The PDK used here is ASAP7 with modified .lib files: the timing, capacitance and power values were changed, while the .lef, .gds and wire RC files are unchanged. All results below are for the modified .lib, and differ from what the original PDK gives.

`src/rtl/kernel_dispatcher_if.sv`:
```
// Launch handshake, core control and status bundle between host, dispatcher and core array.
// master = host/core side, slave = dispatcher side.
interface kernel_dispatcher_if #(
  parameter int NUM_CORES  = 1,
  parameter int DATA_WIDTH = 32
);
  typedef struct packed {
    logic [DATA_WIDTH-1:0] base_instr;
    logic [DATA_WIDTH-1:0] base_data;
    logic [DATA_WIDTH-1:0] num_blocks;
    logic [DATA_WIDTH-1:0] warps_per_block;
  } kernel_config_t;

  logic                                  kernel_valid;
  logic                                  kernel_ready;
  logic [DATA_WIDTH-1:0]                 kernel_base_instr;
  logic [DATA_WIDTH-1:0]                 kernel_base_data;
  logic [DATA_WIDTH-1:0]                 kernel_num_blocks;
  logic [DATA_WIDTH-1:0]                 kernel_warps_per_block;
  logic                                  abort;
  kernel_config_t                        kernel_config;
  logic [NUM_CORES-1:0]                  core_done;
  logic [NUM_CORES-1:0]                  core_start;
  logic [NUM_CORES-1:0]                  core_reset;
  logic [NUM_CORES-1:0][DATA_WIDTH-1:0]  core_block_id;
  logic                                  kernel_done;
  logic                                  kernel_aborted;
  logic                                  busy;

  modport master (
    output kernel_valid, kernel_base_instr, kernel_base_data, kernel_num_blocks,
           kernel_warps_per_block, abort, core_done,
    input  kernel_ready, kernel_config, core_start, core_reset, core_block_id,
           kernel_done, kernel_aborted, busy
  );

  modport slave (
    input  kernel_valid, kernel_base_instr, kernel_base_data, kernel_num_blocks,
           kernel_warps_per_block, abort, core_done,
    output kernel_ready, kernel_config, core_start, core_reset, core_block_id,
           kernel_done, kernel_aborted, busy
  );
endinterface

```
`src/rtl/kernel_dispatcher.sv`:
```
// Queued kernel dispatcher: launch FIFO, top-level kernel FSM and one small FSM per core
// that hands out block IDs round-robin and counts completions.
module kernel_dispatcher #(
  parameter int NUM_CORES  = 1,
  parameter int KQ_DEPTH   = 4,
  parameter int DATA_WIDTH = 32
) (
  input  logic               clk,
  input  logic               reset_n,
  kernel_dispatcher_if.slave kif
);
  localparam int AW    = $clog2(KQ_DEPTH);
  localparam int RW    = (NUM_CORES > 1) ? $clog2(NUM_CORES) : 1;
  localparam int CFG_W = 4 * DATA_WIDTH;

  typedef enum logic [2:0] {T_IDLE, T_LOAD, T_DISPATCH, T_DRAIN, T_DONE} top_state_t;
  typedef enum logic [1:0] {C_IDLE, C_SETUP, C_RUN} core_state_t;

  top_state_t                           state_q, state_d;
  core_state_t                          cst_q [NUM_CORES];
  core_state_t                          cst_d [NUM_CORES];
  logic [CFG_W-1:0]                     kq_mem [KQ_DEPTH];
  logic [AW:0]                          wr_ptr_q, rd_ptr_q;
  logic [CFG_W-1:0]                     cfg_q;
  logic [DATA_WIDTH-1:0]                next_blk_q, next_blk_d;
  logic [DATA_WIDTH-1:0]                done_cnt_q, done_cnt_d;
  logic [DATA_WIDTH-1:0]                done_inc, num_blocks;
  logic [RW-1:0]                        rr_q, rr_d, pick;
  logic [RW:0]                          pick_res;
  logic [NUM_CORES-1:0][DATA_WIDTH-1:0] blk_id_q, blk_id_d;
  logic [NUM_CORES-1:0]                 idle_mask;
  logic                                 aborted_q, aborted_d;
  logic                                 full, empty, push, pop, abort_ok;

  // Returns {found, index} of the first idle core at or after rr, wrapping around.
  function automatic logic [RW:0] first_idle(input logic [NUM_CORES-1:0] idle,
                                             input logic [RW-1:0] rr);
    logic [RW:0] res;
    int          idx;
    res = '0;
    for (int i = NUM_CORES - 1; i >= 0; i--) begin
      idx = int'(rr) + i;
      if (idx >= NUM_CORES) idx = idx - NUM_CORES;
      if (idle[idx]) res = {1'b1, RW'(idx)};
    end
    return res;
  endfunction

  assign full       = (wr_ptr_q ^ rd_ptr_q) == {1'b1, {AW{1'b0}}};
  assign empty      = wr_ptr_q == rd_ptr_q;
  assign push       = kif.kernel_valid && !full;
  assign pop        = (state_q == T_IDLE) && !empty;
  assign num_blocks = cfg_q[DATA_WIDTH +: DATA_WIDTH];
  assign abort_ok   = kif.abort && (state_q inside {T_LOAD, T_DISPATCH, T_DRAIN});
  assign pick_res   = first_idle(idle_mask, rr_q);
  assign pick       = pick_res[RW-1:0];

  always_comb begin
    state_d    = state_q;
    cst_d      = cst_q;
    next_blk_d = next_blk_q;
    rr_d       = rr_q;
    blk_id_d   = blk_id_q;
    aborted_d  = 1'b0;
    done_inc   = '0;
    for (int c = 0; c < NUM_CORES; c++) begin
      if (cst_q[c] == C_SETUP) begin
        cst_d[c] = C_RUN;
      end else if (cst_q[c] == C_RUN && kif.core_done[c]) begin
        cst_d[c] = C_IDLE;
        done_inc = done_inc + 1'b1;
      end
    end
    done_cnt_d = done_cnt_q + done_inc;

    if (abort_ok) begin
      state_d   = T_IDLE;
      aborted_d = 1'b1;
      for (int c = 0; c < NUM_CORES; c++) cst_d[c] = C_IDLE;
    end else begin
      case (state_q)
        T_IDLE: begin
          if (!empty) begin
            state_d    = T_LOAD;
            next_blk_d = '0;
            done_cnt_d = '0;
          end
        end
        T_LOAD: state_d = (num_blocks == '0) ? T_DONE : T_DISPATCH;
        T_DISPATCH: begin
          if (pick_res[RW]) begin
            cst_d[pick]    = C_SETUP;
            blk_id_d[pick] = next_blk_q;
            next_blk_d     = next_blk_q + 1'b1;
            rr_d           = (int'(pick) == NUM_CORES - 1) ? '0 : pick + 1'b1;
            if (next_blk_d == num_blocks) state_d = T_DRAIN;
          end
        end
        T_DRAIN: if (done_cnt_q == num_blocks) state_d = T_DONE;
        T_DONE:  state_d = T_IDLE;
        default: state_d = T_IDLE;
      endcase
    end
  end

  // FIFO storage carries no reset; the pointers alone define its contents.
  always_ff @(posedge clk) begin
    if (push) kq_mem[wr_ptr_q[AW-1:0]] <= {kif.kernel_base_instr, kif.kernel_base_data,
                                           kif.kernel_num_blocks, kif.kernel_warps_per_block};
  end

  always_ff @(posedge clk or negedge reset_n) begin
    if (!reset_n) begin
      state_q    <= T_IDLE;
      wr_ptr_q   <= '0;
      rd_ptr_q   <= '0;
      cfg_q      <= '0;
      next_blk_q <= '0;
      done_cnt_q <= '0;
      rr_q       <= '0;
      blk_id_q   <= '0;
      aborted_q  <= 1'b0;
      for (int c = 0; c < NUM_CORES; c++) cst_q[c] <= C_IDLE;
    end else begin
      state_q    <= state_d;
      next_blk_q <= next_blk_d;
      done_cnt_q <= done_cnt_d;
      rr_q       <= rr_d;
      blk_id_q   <= blk_id_d;
      aborted_q  <= aborted_d;
      for (int c = 0; c < NUM_CORES; c++) cst_q[c] <= cst_d[c];
      if (push) wr_ptr_q <= wr_ptr_q + 1'b1;
      if (pop) begin
        rd_ptr_q <= rd_ptr_q + 1'b1;
        cfg_q    <= kq_mem[rd_ptr_q[AW-1:0]];
      end
    end
  end

  assign kif.kernel_ready   = !full;
  assign kif.kernel_config  = cfg_q;
  assign kif.core_block_id  = blk_id_q;
  assign kif.kernel_done    = state_q == T_DONE;
  assign kif.kernel_aborted = aborted_q;
  assign kif.busy           = state_q != T_IDLE;

  for (genvar g = 0; g < NUM_CORES; g++) begin : g_core
    assign idle_mask[g]      = cst_q[g] == C_IDLE;
    assign kif.core_reset[g] = cst_q[g] == C_IDLE;
    assign kif.core_start[g] = cst_q[g] == C_RUN;
  end
endmodule
```
`src/flat_wrapper.sv`:
```
// flat-port wrapper written by rule: the top's interface ports become plain ports
module kernel_dispatcher_flat 
#(
  parameter int NUM_CORES  = 1,
  parameter int KQ_DEPTH   = 4,
  parameter int DATA_WIDTH = 32
)
  (clk, reset_n, kif_kernel_valid, kif_kernel_base_instr, kif_kernel_base_data, kif_kernel_num_blocks, kif_kernel_warps_per_block, kif_abort, kif_core_done, kif_kernel_ready, kif_kernel_config, kif_core_start, kif_core_reset, kif_core_block_id, kif_kernel_done, kif_kernel_aborted, kif_busy);
  kernel_dispatcher_if #(.NUM_CORES(NUM_CORES), .DATA_WIDTH(DATA_WIDTH)) kif_i ();
  input  logic clk;
  input  logic reset_n;
  input wire logic [$bits(kif_i.kernel_valid)-1:0] kif_kernel_valid;
  input wire logic [$bits(kif_i.kernel_base_instr)-1:0] kif_kernel_base_instr;
  input wire logic [$bits(kif_i.kernel_base_data)-1:0] kif_kernel_base_data;
  input wire logic [$bits(kif_i.kernel_num_blocks)-1:0] kif_kernel_num_blocks;
  input wire logic [$bits(kif_i.kernel_warps_per_block)-1:0] kif_kernel_warps_per_block;
  input wire logic [$bits(kif_i.abort)-1:0] kif_abort;
  input wire logic [$bits(kif_i.core_done)-1:0] kif_core_done;
  output wire logic [$bits(kif_i.kernel_ready)-1:0] kif_kernel_ready;
  output wire logic [$bits(kif_i.kernel_config)-1:0] kif_kernel_config;
  output wire logic [$bits(kif_i.core_start)-1:0] kif_core_start;
  output wire logic [$bits(kif_i.core_reset)-1:0] kif_core_reset;
  output wire logic [$bits(kif_i.core_block_id)-1:0] kif_core_block_id;
  output wire logic [$bits(kif_i.kernel_done)-1:0] kif_kernel_done;
  output wire logic [$bits(kif_i.kernel_aborted)-1:0] kif_kernel_aborted;
  output wire logic [$bits(kif_i.busy)-1:0] kif_busy;
  assign kif_i.kernel_valid = kif_kernel_valid;
  assign kif_i.kernel_base_instr = kif_kernel_base_instr;
  assign kif_i.kernel_base_data = kif_kernel_base_data;
  assign kif_i.kernel_num_blocks = kif_kernel_num_blocks;
  assign kif_i.kernel_warps_per_block = kif_kernel_warps_per_block;
  assign kif_i.abort = kif_abort;
  assign kif_i.core_done = kif_core_done;
  assign kif_kernel_ready = kif_i.kernel_ready;
  assign kif_kernel_config = kif_i.kernel_config;
  assign kif_core_start = kif_i.core_start;
  assign kif_core_reset = kif_i.core_reset;
  assign kif_core_block_id = kif_i.core_block_id;
  assign kif_kernel_done = kif_i.kernel_done;
  assign kif_kernel_aborted = kif_i.kernel_aborted;
  assign kif_busy = kif_i.busy;
  kernel_dispatcher #(.NUM_CORES(NUM_CORES), .KQ_DEPTH(KQ_DEPTH), .DATA_WIDTH(DATA_WIDTH)) u_core (.clk(clk), .reset_n(reset_n), .kif(kif_i));
endmodule
```
`config.mk`:
```
export PLATFORM = asap7
export DESIGN_NAME = kernel_dispatcher_flat
export DESIGN_NICKNAME = d
export VERILOG_FILES = /design/src/rtl/kernel_dispatcher_if.sv /design/src/rtl/kernel_dispatcher.sv /design/src/flat_wrapper.sv
export SDC_FILE = /design/constraint.sdc
export NUM_CORES = 1
export LEC_CHECK = 0
export BC_NLDM_LIB_FILES = /design/modified/asap7sc7p5t_AO_RVT_FF_nldm_211120.lib /design/modified/asap7sc7p5t_INVBUF_RVT_FF_nldm_220122.lib /design/modified/asap7sc7p5t_OA_RVT_FF_nldm_211120.lib /design/modified/asap7sc7p5t_SIMPLE_RVT_FF_nldm_211120.lib /design/modified/asap7sc7p5t_SEQ_RVT_FF_nldm_220123.lib
export BUFFER_PORTS_ARGS = -buffer_cell BUFx2_ASAP7_75t_R
export CAP_MARGIN = 20
export CORE_MARGIN = 1
export CORE_UTILIZATION = 55
export CORNER = BC
export CTS_CLUSTER_DIAMETER = 8
export CTS_CLUSTER_SIZE = 20
export DETAILED_ROUTE_END_ITERATION = 10
export PLACE_DENSITY = 0.84
export SLEW_MARGIN = 20
export SYNTH_ARGS = -nofsm -noshare
export SYNTH_HDL_FRONTEND = slang
export SYNTH_SLANG_ARGS = --single-unit
```
`constraint.sdc`:
```
# times in ps, capacitances in fF
create_clock -name clk -period 763 [get_ports clk]
set_clock_uncertainty 5 [all_clocks]
set_input_delay 152.6 -clock clk [delete_from_list [all_inputs] [get_ports clk]]
set_output_delay 152.6 -clock clk [all_outputs]
set_load 1 [all_outputs]
```
`asap7_excerpts/config.mk`:
```
# Some lines of asap7/config.mk
# The design's config.mk overrides what is set with ?=.
export DONT_USE_CELLS          = *x1p*_ASAP7* *xp*_ASAP7*
export DONT_USE_CELLS          += SDF* ICG*
export IO_PLACER_H             ?= M4
export IO_PLACER_V             ?= M5
export PLACE_DENSITY ?= 0.60
export MIN_ROUTING_LAYER       ?= M2
export MIN_CLK_ROUTING_LAYER   ?= M4
export MAX_ROUTING_LAYER       ?= M7
```
`asap7_excerpts/tech.lef`:
```
# Some lines of asap7/lef/asap7_tech_1x_201209.lef
LAYER M2
  TYPE ROUTING ;
  DIRECTION HORIZONTAL ;
  WIDTH 0.018 ;
  PITCH 0.045 0.036 ;
END M2
LAYER M3
  TYPE ROUTING ;
  DIRECTION VERTICAL ;
  PITCH 0.036 ;
  WIDTH 0.018 ;
END M3
LAYER M4
  TYPE ROUTING ;
  DIRECTION HORIZONTAL ;
  PITCH 0.048 ;
  WIDTH 0.024 ;
END M4
LAYER M5
  TYPE ROUTING ;
  DIRECTION VERTICAL ;
  PITCH 0.048 ;
  WIDTH 0.024 ;
END M5
LAYER M6
  TYPE ROUTING ;
  DIRECTION HORIZONTAL ;
  PITCH 0.064 ;
  WIDTH 0.032 ;
END M6
LAYER M7
  TYPE ROUTING ;
  DIRECTION VERTICAL ;
  PITCH 0.064 ;
  WIDTH 0.032 ;
  TYPE ROUTING ;
  DIRECTION VERTICAL ;
END M7
# Some lines of asap7/lef/asap7sc7p5t_28_R_1x_220121a.lef
SITE asap7sc7p5t
  CLASS CORE ;
  SIZE 0.054 BY 0.270 ;
END asap7sc7p5t
```
`asap7_excerpts/setRC.tcl`:
```
# Some lines of asap7/setRC.tcl
# kohm/um and fF/um, for estimates until the routed wires are extracted.
set_layer_rc -layer M2 -resistance 4.62311E-02 -capacitance 1.84542E-01
set_layer_rc -layer M3 -resistance 3.63251E-02 -capacitance 1.53955E-01
set_layer_rc -layer M4 -resistance 2.03083E-02 -capacitance 1.89434E-01
set_layer_rc -layer M5 -resistance 1.93005E-02 -capacitance 1.71593E-01
set_layer_rc -layer M6 -resistance 1.18619E-02 -capacitance 1.76146E-01
set_layer_rc -layer M7 -resistance 1.25311E-02 -capacitance 1.47030E-01
set_wire_rc -signal -resistance 3.23151E-02 -capacitance 1.73323E-01
set_wire_rc -clock -resistance 5.13971E-02 -capacitance 1.44549E-01
```
`asap7_excerpts/modified/cells.lib`:
```
/* Modified .lib (not the original ASAP7 values) */
/* Excerpt of the modified library that the flow read. It holds, for a selection of cell families,
   the type with the most total area after synthesis. Some cells of the worst setup path after
   synthesis are included. Some of that path's arcs have their delay table, with only the index
   points near the path's slews and loads. Further tables are examples, with their first few index
   points only. All files have the units and conditions of the first. Other cells, attributes and
   tables are omitted. */
/* /design/modified/asap7sc7p5t_AO_RVT_FF_nldm_211120.lib (modified) */
library (asap7sc7p5t_AO_RVT_FF_nldm_211120) {
  delay_model : table_lookup;
  capacitive_load_unit (1,ff);
  leakage_power_unit : "1pW";
  time_unit : "1ps";
  voltage_unit : "1V";
  nom_voltage : 0.77;
  lu_table_template (delay_template_7x7_x1) {
    variable_1 : input_net_transition;
    variable_2 : total_output_net_capacitance;
  }
  power_lut_template (power_template_7x7_x1) {
    variable_1 : input_transition_time;
    variable_2 : total_output_net_capacitance;
  }
  cell (AO21x1_ASAP7_75t_R) {
    area : 0.08748;
    leakage_power () {
      value : 76.274;
    }
    pin (Y) {
      direction : output;
      function : "(A1 * A2) + (B)";
      max_capacitance : 46.08;
      timing () {
        related_pin : "A1";
        timing_sense : positive_unate;
        timing_type : combinational;
        cell_rise (delay_template_7x7_x1) {
          index_1 ("5, 10");
          index_2 ("0.72, 1.44");
          values ( \
            "22.396, 26.5276", \
            "23.9907, 28.129" \
          );
        }
      }
      internal_power () {
        related_pin : "B";
        when : "(!A1 * !A2)";
        rise_power (power_template_7x7_x1) {
          index_1 ("5, 10");
          index_2 ("0.72, 1.44");
          values ( \
            "0.0971591, 0.10173", \
            "0.092494, 0.0962551" \
          );
        }
      }
    }
    pin (A1) {
      direction : input;
      capacitance : 0.75021;
    }
    pin (A2) {
      direction : input;
      capacitance : 0.767349;
    }
    pin (B) {
      direction : input;
      capacitance : 0.7677;
    }
  }
}
/* /design/modified/asap7sc7p5t_INVBUF_RVT_FF_nldm_220122.lib (modified) */
library (asap7sc7p5t_INVBUF_RVT_FF_nldm_211120) {
  lu_table_template (delay_template_7x7_x1) {
    variable_1 : input_net_transition;
    variable_2 : total_output_net_capacitance;
  }
  cell (BUFx2_ASAP7_75t_R) {
    area : 0.0729;
    leakage_power () {
      value : 52.1872;
    }
    pin (Y) {
      direction : output;
      function : "A";
      max_capacitance : 92.16;
    }
    pin (A) {
      direction : input;
      capacitance : 0.594353;
    }
  }
  cell (BUFx6f_ASAP7_75t_R) {
    area : 0.1458;
    pin (Y) {
      direction : output;
      function : "A";
      max_capacitance : 184.32;
      timing () {
        related_pin : "A";
        timing_sense : positive_unate;
        timing_type : combinational;
        cell_fall (delay_template_7x7_x1) {
          index_1 ("20, 40");
          index_2 ("5.76, 11.52");
          values ( \
            "33.4567, 38.4708", \
            "41.7915, 47.0381" \
          );
        }
      }
    }
    pin (A) {
      direction : input;
      capacitance : 1.37315;
    }
  }
  cell (INVx1_ASAP7_75t_R) {
    area : 0.04374;
    leakage_power () {
      value : 29.0284;
    }
    pin (Y) {
      direction : output;
      function : "!A";
      max_capacitance : 46.08;
      timing () {
        related_pin : "A";
        timing_sense : negative_unate;
        timing_type : combinational;
        cell_rise (delay_template_7x7_x1) {
          index_1 ("5, 10, 20");
          index_2 ("0.72, 1.44, 2.88");
          values ( \
            "9.78131, 13.5005, 20.7833", \
            "12.5648, 16.6676, 23.9176", \
            "16.504, 21.9537, 30.5412" \
          );
        }
      }
    }
    pin (A) {
      direction : input;
      capacitance : 0.984551;
    }
  }
}
/* /design/modified/asap7sc7p5t_OA_RVT_FF_nldm_211120.lib (modified) */
library (asap7sc7p5t_OA_RVT_FF_nldm_211120) {
  lu_table_template (delay_template_7x7_x1) {
    variable_1 : input_net_transition;
    variable_2 : total_output_net_capacitance;
  }
  cell (OA211x2_ASAP7_75t_R) {
    area : 0.11664;
    leakage_power () {
      value : 48.3428;
    }
    pin (Y) {
      direction : output;
      function : "(A1 * B * C) + (A2 * B * C)";
      max_capacitance : 92.16;
      timing () {
        related_pin : "A1";
        timing_sense : positive_unate;
        timing_type : combinational;
        cell_rise (delay_template_7x7_x1) {
          index_1 ("5, 10, 20");
          index_2 ("1.44, 2.88, 5.76");
          values ( \
            "27.4898, 31.5858, 38.3508", \
            "29.5058, 33.4658, 40.2634", \
            "33.3872, 37.4434, 44.2154" \
          );
        }
      }
    }
    pin (A1) {
      direction : input;
      capacitance : 0.524931;
    }
    pin (A2) {
      direction : input;
      capacitance : 0.553306;
    }
    pin (B) {
      direction : input;
      capacitance : 0.423906;
    }
    pin (C) {
      direction : input;
      capacitance : 0.433843;
    }
  }
}
/* /design/modified/asap7sc7p5t_SIMPLE_RVT_FF_nldm_211120.lib (modified) */
library (asap7sc7p5t_SIMPLE_RVT_FF_nldm_250407) {
  lu_table_template (delay_template_7x7) {
    variable_1 : input_net_transition;
    variable_2 : total_output_net_capacitance;
  }
  power_lut_template (power_template_7x7) {
    variable_1 : input_transition_time;
    variable_2 : total_output_net_capacitance;
  }
  cell (AND2x2_ASAP7_75t_R) {
    area : 0.08748;
    cell_leakage_power : 50.2642;
    leakage_power () {
      value : 50.2642;
    }
    pin (Y) {
      direction : output;
      function : "(A * B)";
      max_capacitance : 92.16;
    }
    pin (A) {
      direction : input;
      capacitance : 0.593803;
    }
    pin (B) {
      direction : input;
      capacitance : 0.605862;
    }
  }
  cell (AND2x4_ASAP7_75t_R) {
    area : 0.1458;
    pin (Y) {
      direction : output;
      function : "(A * B)";
      max_capacitance : 184.32;
      timing () {
        related_pin : "B";
        timing_sense : positive_unate;
        timing_type : combinational;
        cell_rise (delay_template_7x7) {
          index_1 ("10, 20");
          index_2 ("2.88, 5.76");
          values ( \
            "24.3449, 28.2575", \
            "28.3927, 32.3283" \
          );
        }
      }
    }
    pin (A) {
      direction : input;
      capacitance : 1.1847;
    }
    pin (B) {
      direction : input;
      capacitance : 1.14166;
    }
  }
  cell (NAND2x1_ASAP7_75t_R) {
    area : 0.08748;
    cell_leakage_power : 40.1625;
    leakage_power () {
      value : 40.1625;
    }
    pin (Y) {
      direction : output;
      function : "(!A) + (!B)";
      max_capacitance : 46.08;
    }
    pin (A) {
      direction : input;
      capacitance : 1.13293;
    }
    pin (B) {
      direction : input;
      capacitance : 1.13458;
    }
  }
  cell (NAND2x2_ASAP7_75t_R) {
    area : 0.1458;
    pin (Y) {
      direction : output;
      function : "(!A) + (!B)";
      max_capacitance : 92.16;
      timing () {
        related_pin : "A";
        timing_sense : negative_unate;
        timing_type : combinational;
        cell_fall (delay_template_7x7) {
          index_1 ("5, 10");
          index_2 ("2.88, 5.76, 11.52");
          values ( \
            "13.1689, 18.6048, 29.3773", \
            "15.0093, 20.5348, 31.3595" \
          );
        }
      }
    }
    pin (A) {
      direction : input;
      capacitance : 2.20404;
    }
    pin (B) {
      direction : input;
      capacitance : 2.33285;
    }
  }
  cell (NOR2x1_ASAP7_75t_R) {
    area : 0.08748;
    cell_leakage_power : 41.7443;
    leakage_power () {
      value : 41.7443;
    }
    pin (Y) {
      direction : output;
      function : "(!A * !B)";
      max_capacitance : 46.08;
      timing () {
        related_pin : "A";
        timing_sense : negative_unate;
        timing_type : combinational;
        cell_rise (delay_template_7x7) {
          index_1 ("5, 10, 20");
          index_2 ("0.72, 1.44, 2.88");
          values ( \
            "8.30596, 10.6185, 15.1415", \
            "9.79789, 12.1842, 16.7298", \
            "11.72, 14.5651, 19.616" \
          );
        }
      }
      internal_power () {
        related_pin : "B";
        rise_power (power_template_7x7) {
          index_1 ("5, 10, 20");
          index_2 ("0.72, 1.44, 2.88");
          values ( \
            "0.536155, 0.548545, 0.558511", \
            "0.522379, 0.532654, 0.546196", \
            "0.519944, 0.525158, 0.533794" \
          );
        }
      }
    }
    pin (A) {
      direction : input;
      capacitance : 1.43806;
    }
    pin (B) {
      direction : input;
      capacitance : 1.45753;
    }
  }
  cell (OR3x1_ASAP7_75t_R) {
    area : 0.08748;
    cell_leakage_power : 55.3331;
    leakage_power () {
      value : 55.3331;
    }
    pin (Y) {
      direction : output;
      function : "(A) + (B) + (C)";
      max_capacitance : 46.08;
    }
    pin (A) {
      direction : input;
      capacitance : 0.784434;
    }
    pin (B) {
      direction : input;
      capacitance : 0.735824;
    }
    pin (C) {
      direction : input;
      capacitance : 0.775522;
    }
  }
  cell (OR5x1_ASAP7_75t_R) {
    area : 0.11664;
    pin (Y) {
      direction : output;
      function : "(A) + (B) + (C) + (D) + (E)";
      max_capacitance : 46.08;
      timing () {
        related_pin : "E";
        timing_sense : positive_unate;
        timing_type : combinational;
        cell_fall (delay_template_7x7) {
          index_1 ("20, 40");
          index_2 ("0.72, 1.44");
          values ( \
            "49.3455, 53.9733", \
            "52.817, 57.4663" \
          );
        }
      }
    }
    pin (A) {
      direction : input;
      capacitance : 0.680808;
    }
    pin (B) {
      direction : input;
      capacitance : 0.626974;
    }
    pin (C) {
      direction : input;
      capacitance : 0.624569;
    }
    pin (D) {
      direction : input;
      capacitance : 0.625056;
    }
    pin (E) {
      direction : input;
      capacitance : 0.673979;
    }
  }
  cell (TIEHIx1_ASAP7_75t_R) {
    area : 0.04374;
    cell_leakage_power : 0.726471;
    leakage_power () {
      value : 0.726471;
    }
    pin (H) {
      direction : output;
      function : "1";
    }
  }
  cell (XOR2x2_ASAP7_75t_R) {
    area : 0.16038;
    cell_leakage_power : 143.525;
    leakage_power () {
      value : 143.525;
    }
    pin (Y) {
      direction : output;
      function : "(A * !B) + (!A * B)";
      max_capacitance : 92.16;
      timing () {
        related_pin : "B";
        timing_sense : non_unate;
        timing_type : combinational;
        cell_rise (delay_template_7x7) {
          index_1 ("10, 20, 40");
          index_2 ("1.44, 2.88");
          values ( \
            "45.7058, 50.432", \
            "51.0341, 55.7563", \
            "59.006, 63.707" \
          );
        }
      }
    }
    pin (A) {
      direction : input;
      capacitance : 1.19499;
    }
    pin (B) {
      direction : input;
      capacitance : 1.29809;
    }
  }
}
/* /design/modified/asap7sc7p5t_SEQ_RVT_FF_nldm_220123.lib (modified) */
library (asap7sc7p5t_SEQ_RVT_FF_nldm_220123) {
  lu_table_template (delay_template_7x7) {
    variable_1 : input_net_transition;
    variable_2 : total_output_net_capacitance;
  }
  power_lut_template (passive_power_template_7x1) {
    variable_1 : input_transition_time;
  }
  cell (DFFHQNx1_ASAP7_75t_R) {
    area : 0.2916;
    leakage_power () {
      value : 97.9537;
    }
    pin (QN) {
      direction : output;
      function : "IQN";
      max_capacitance : 46.08;
      timing () {
        related_pin : "CLK";
        timing_sense : non_unate;
        timing_type : rising_edge;
        cell_rise (delay_template_7x7) {
          index_1 ("5, 10");
          index_2 ("0.72, 1.44, 2.88");
          values ( \
            "44.2189, 48.5829, 55.7181", \
            "46.2794, 50.5913, 57.7346" \
          );
        }
      }
    }
    pin (CLK) {
      direction : input;
      capacitance : 0.568991;
      internal_power () {
        when : "(!D * !QN)";
        fall_power (passive_power_template_7x1) {
          index_1 ("5, 10");
          values ( \
            "0.613148, 0.608199" \
          );
        }
      }
    }
    pin (D) {
      direction : input;
      capacitance : 0.677272;
    }
    ff (IQN,IQNN) {
      clocked_on : "CLK";
      next_state : "!D";
    }
  }
}
```
# results with the modified .lib
### Cells and area after synthesis, for the excerpt's cell types

Instances and area:

| library cell | count | total area (um2) |
|---|---|---|
| DFFHQNx1 | 512 | 149.299 |
| AO21x1 | 657 | 57.474 |
| NOR2x1 | 524 | 45.840 |
| OA211x2 | 258 | 30.093 |
| BUFx2 | 283 | 20.631 |
| INVx1 | 447 | 19.552 |
| NAND2x1 | 170 | 14.872 |
| AND2x2 | 154 | 13.472 |
| XOR2x2 | 47 | 7.538 |
| OR3x1 | 36 | 3.149 |
| OR5x1 | 5 | 0.583 |
| BUFx6f | 3 | 0.437 |
| AND2x4 | 1 | 0.146 |
| NAND2x2 | 1 | 0.146 |
| TIEHIx1 | 1 | 0.044 |
| types not in the excerpt (25) | 630 | 135.404 |
| total | 3729 | 498.680 |

### Worst setup path after synthesis, arc by arc

OpenSTA, ideal clock, no wires.

| launch | value |
|---|---|
| path kind | input to register |
| arrival at the input port | 152.6 ps |

Arcs:

| library cell | timing arc | transitions | input slew (ps) | fanout | load (fF) | arc delay (ps) | arrival at the output (ps) |
|---|---|---|---|---|---|---|---|
| NAND2x2 | A to Y | rise to fall | 0.0 | 4 | 3.11 | 11.8 | 164.4 |
| OR5x2 | C to Y | fall to fall | 35.1 | 5 | 3.92 | 70.1 | 234.5 |
| OR4x2 | C to Y | fall to fall | 30.5 | 6 | 5.02 | 62.4 | 296.8 |
| OR5x2 | D to Y | fall to fall | 31.9 | 5 | 4.41 | 71.9 | 368.7 |
| OR5x2 | E to Y | fall to fall | 32.5 | 5 | 4.41 | 71.9 | 440.6 |
| OR5x1 | E to Y | fall to fall | 32.6 | 1 | 1.37 | 55.7 | 496.3 |
| BUFx6f | A to Y | fall to fall | 22.5 | 8 | 6.66 | 35.3 | 531.6 |
| OR4x2 | C to Y | fall to fall | 17.6 | 4 | 3.74 | 55.8 | 587.4 |
| XOR2x2 | B to Y | fall to rise | 27.0 | 1 | 1.14 | 52.8 | 640.2 |
| AND2x4 | B to Y | rise to rise | 15.7 | 1 | 0.68 | 23.6 | 663.8 |

| at the end point | value |
|---|---|
| data arrival time | 663.8 ps |
| required time | 738.4 ps |
| setup slack | 74.5 ps |

# results with the modified .lib
==> impl_metrics.json <==
{
  "ir_drop_mv": 5.61,
  "required_ps": 885,
  "power.density_nw_per_um2": 14900,
  "finalSetupViolCount": 0,
  "leakage_nw": 213,
  "fin_crit_ps": 651,
  "cts_made_buffers": 46,
  "whs_ps": 12.8,
  "drive_gt1_frac": 0.254,
  "synthFlopType": "DFFHQNx1",
  "ys_seq_area_frac": 0.479,
  "io_buffers": 298,
  "synth_common_cells": "AO21x1 (657), NOR2x1 (524), DFFHQNx1 (512)",
  "route.m3.wl_um": 4600,
  "critPathMaxStageDelay_ps": 78,
  "maxSlewHeadroom": 0.130,
  "tritoncts": "done",
  "cts_resized": 0,
  "num_rows": 111,
  "finalCritPeriodShare": 0.854,
  "vias": 32200,
  "dr.first_iter.drc_count": 748,
  "drv_cap": 0,
  "fin_nets": 4216,
  "nFillCells": 4358,
  "grtUsageTotal": 0.109,
  "cp_max_fo": 6,
  "grt_max_degree": 129,
  "syn2layout_area_growth_pct": 9.22,
  "status": "finished clean",
  "synth_top_area_share": 0.299,
  "viasPerCell": 7.33,
  "place_congestion": 0.572,
  "ys_seq_elements": 748,
  "cp_common_cell": "OR5x2",
  "arrival_ps": 774,
  "r2r_cells": 9,
  "syn_inst": 3729,
  "path_cells": "OR2x2 -> OR5x2 -> OR4x2 -> OR5x2 -> OR5x2 -> OR5x1 -> OR4x2 -> XOR2x2 -> AND2x4",
  "worst_pin_slew_ps": 278,
  "clock.fmax_ghz": 1.54,
  "setup_slack_ps": 112,
  "start_kind": "register",
  "coreArea_um2": 901,
  "ant_nets": 0,
  "die_area_um2": 1030,
  "finalHoldViolations": 0,
  "cp-end-kind": "register",
  "criticalPathCategory": "reg2reg",
  "yosys.area.top_type": "DFFHQNx1",
  "synth_async_sr_flop_share": 0.316,
  "synth_top_cells_by_area": "DFFHQNx1 (30%), DFFASRHQNx1 (18%), AO21x1 (12%)",
  "clk_pin_slew_ps": 29,
  "fp.dieH_um": 32.1,
  "grt_pass1_vias": 29200,
  "initial_core_util": 0.553,
  "m4_length_um": 1130,
  "first_pass_iters": 4,
  "yosysUniqueCellTypes": 40,
  "hpwl_um": 6220,
  "clk_latency_ps": 152,
  "syn_area_per_cell_um2": 0.134,
  "syn_area_um2": 499,
  "htreeDepth": 2,
  "wirelength_m2_um": 3520,
  "routed_wl_um": 9580,
  "slowest_stage": "DFFASRHQNx1",
  "diodes": 0,
  "io-pin-count": 299,
  "clock_path_buffers": 3,
  "routed.top_layer": "M5",
  "hold_buffers": 0,
  "place_ws_ps": 36.6,
  "synth_most_common_cell": "AO21x1",
  "die_w_um": 32.1,
  "postCtsSetupBuffers": 0,
  "wl_per_cell_um": 2.18,
  "drcViolationCount": 0,
  "hp-class": "in2async",
  "yosysWarnings": 1,
  "rsz0062_at_grt": "false",
  "clockRootBuffer": "BUFx8",
  "cts_sinks": 748,
  "grt-ovfl-total": 0,
  "tns_ps": 0,
  "slew_viol_final": 0,
  "reg2reg_slack_ps": 112,
  "grt_pass1_wl_um": 15000
}
[registers in the layout, summed over array words and instances, names as in the netlist]
name	flops
u_core.rd_ptr_q	3
u_core.next_blk_q	32
u_core.state_q	3
u_core.done_cnt_q	32
u_core.kif.kernel_aborted	1
u_core.kq_mem	512
u_core.cst_q	2
u_core.kif.kernel_config	128
u_core.kif.core_block_id	32
u_core.wr_ptr_q	3
[where the power goes]
group / internal, mW / total [mW] / switching, mW
Clock: 0.682 / 1.25 / 0.572
Combinational: 1.83 / 3.88 / 2.05
Sequential: 2.27 / 2.97 / 0.698
[worst paths after layout]
path | startpoint | end
setup reg to reg | u_core.done_cnt_q[3] | u_core.done_cnt_q[30]
min in group clk | kif_kernel_warps_per_block[0] | u_core.kq_mem[3][0]
hold / removal | reset_n | u_core.kif.kernel_config[29]
hold reg to reg | u_core.next_blk_q[30] | u_core.next_blk_q[30]
setup / recovery | u_core.done_cnt_q[3] | u_core.done_cnt_q[30]
max in group asynchronous | reset_n | u_core.next_blk_q[29]
[layout by cell type, fill, tap and decap left out, types with 8 or more instances in the layout]
cell type / netlist / routed
AND4x1: 9 / 9
OAI21x1: 19 / 19
TIEHIx1: 1 / 236
BUFx3: 8 / 32
OR4x1: 18 / 18
OAI22x1: 8 / 8
DFFHQNx1: 512 / 512
OR3x1: 36 / 36
NAND2x1: 170 / 170
AND3x1: 36 / 32
XOR2x2: 47 / 47
AOI21x1: 140 / 140
OR2x2: 25 / 25
OA211x2: 258 / 258
XNOR2x2: 46 / 46
BUFx6f: 3 / 34
AND2x2: 154 / 154
AO32x1: 9 / 9
BUFx16f: 0 / 48
NOR2x1: 524 / 523
AO21x1: 657 / 656
AND5x1: 8 / 8
BUFx2: 283 / 319
INVx1: 447 / 446
OA21x2: 41 / 41
DFFASRHQNx1: 236 / 236
[per-stage QoR]
| stage | power [mW] | std cells | utilization | instance area (um^2) |
|---|---|---|---|---|
| finish | 8.11 | 4398 | 0.604 | 545 |
| global route | 8.39 | 4398 | 0.604 | 545 |
| global placement | 6.82 | 4309 | 0.583 | 525 |
| detailed placement | 6.87 | 4309 | 0.583 | 525 |
| CTS | 8.11 | 4394 | 0.603 | 543 |
| floorplan | 6.28 | 3964 | - | 509 |
[layer usage]
layer	global-route usage	up-vias
M7	0	-
M6	0	0
M5	0.0252	0
M4	0.0300	237
M3	0.222	1889
M2	0.257	17500
M1	-	12600
[cell families after synthesis]
kind of cell	synth area share
flip-flops	0.479
other	0.0000877
AO/OA/AOI/OAI	0.229
AND/OR/NAND/NOR	0.179
XOR/XNOR	0.0299
buffers and inverters	0.0829
[critical path, delay by kind of cell, from the launching register on]
family	cells	cell delay, ps
xor gates and xnor gates	1	54
DFF	1	78
and+or+nand+nor	8	484
[layout make-up]
cell class | instances | area [um^2] | area share
clock inverter | 7 | 0.758 | 0.00139
sequential | 748 | 239 | 0.438
tap | 278 | 8.11 | 0.0149
clock buffer | 78 | 17.5 | 0.0321
tie | 236 | 10.3 | 0.0190
timing repair buffer | 365 | 30.5 | 0.0561
inverter | 447 | 19.6 | 0.0360
multi-input combinational | 2239 | 219 | 0.402
No activity file was read; power rests on OpenSTA's default activity.
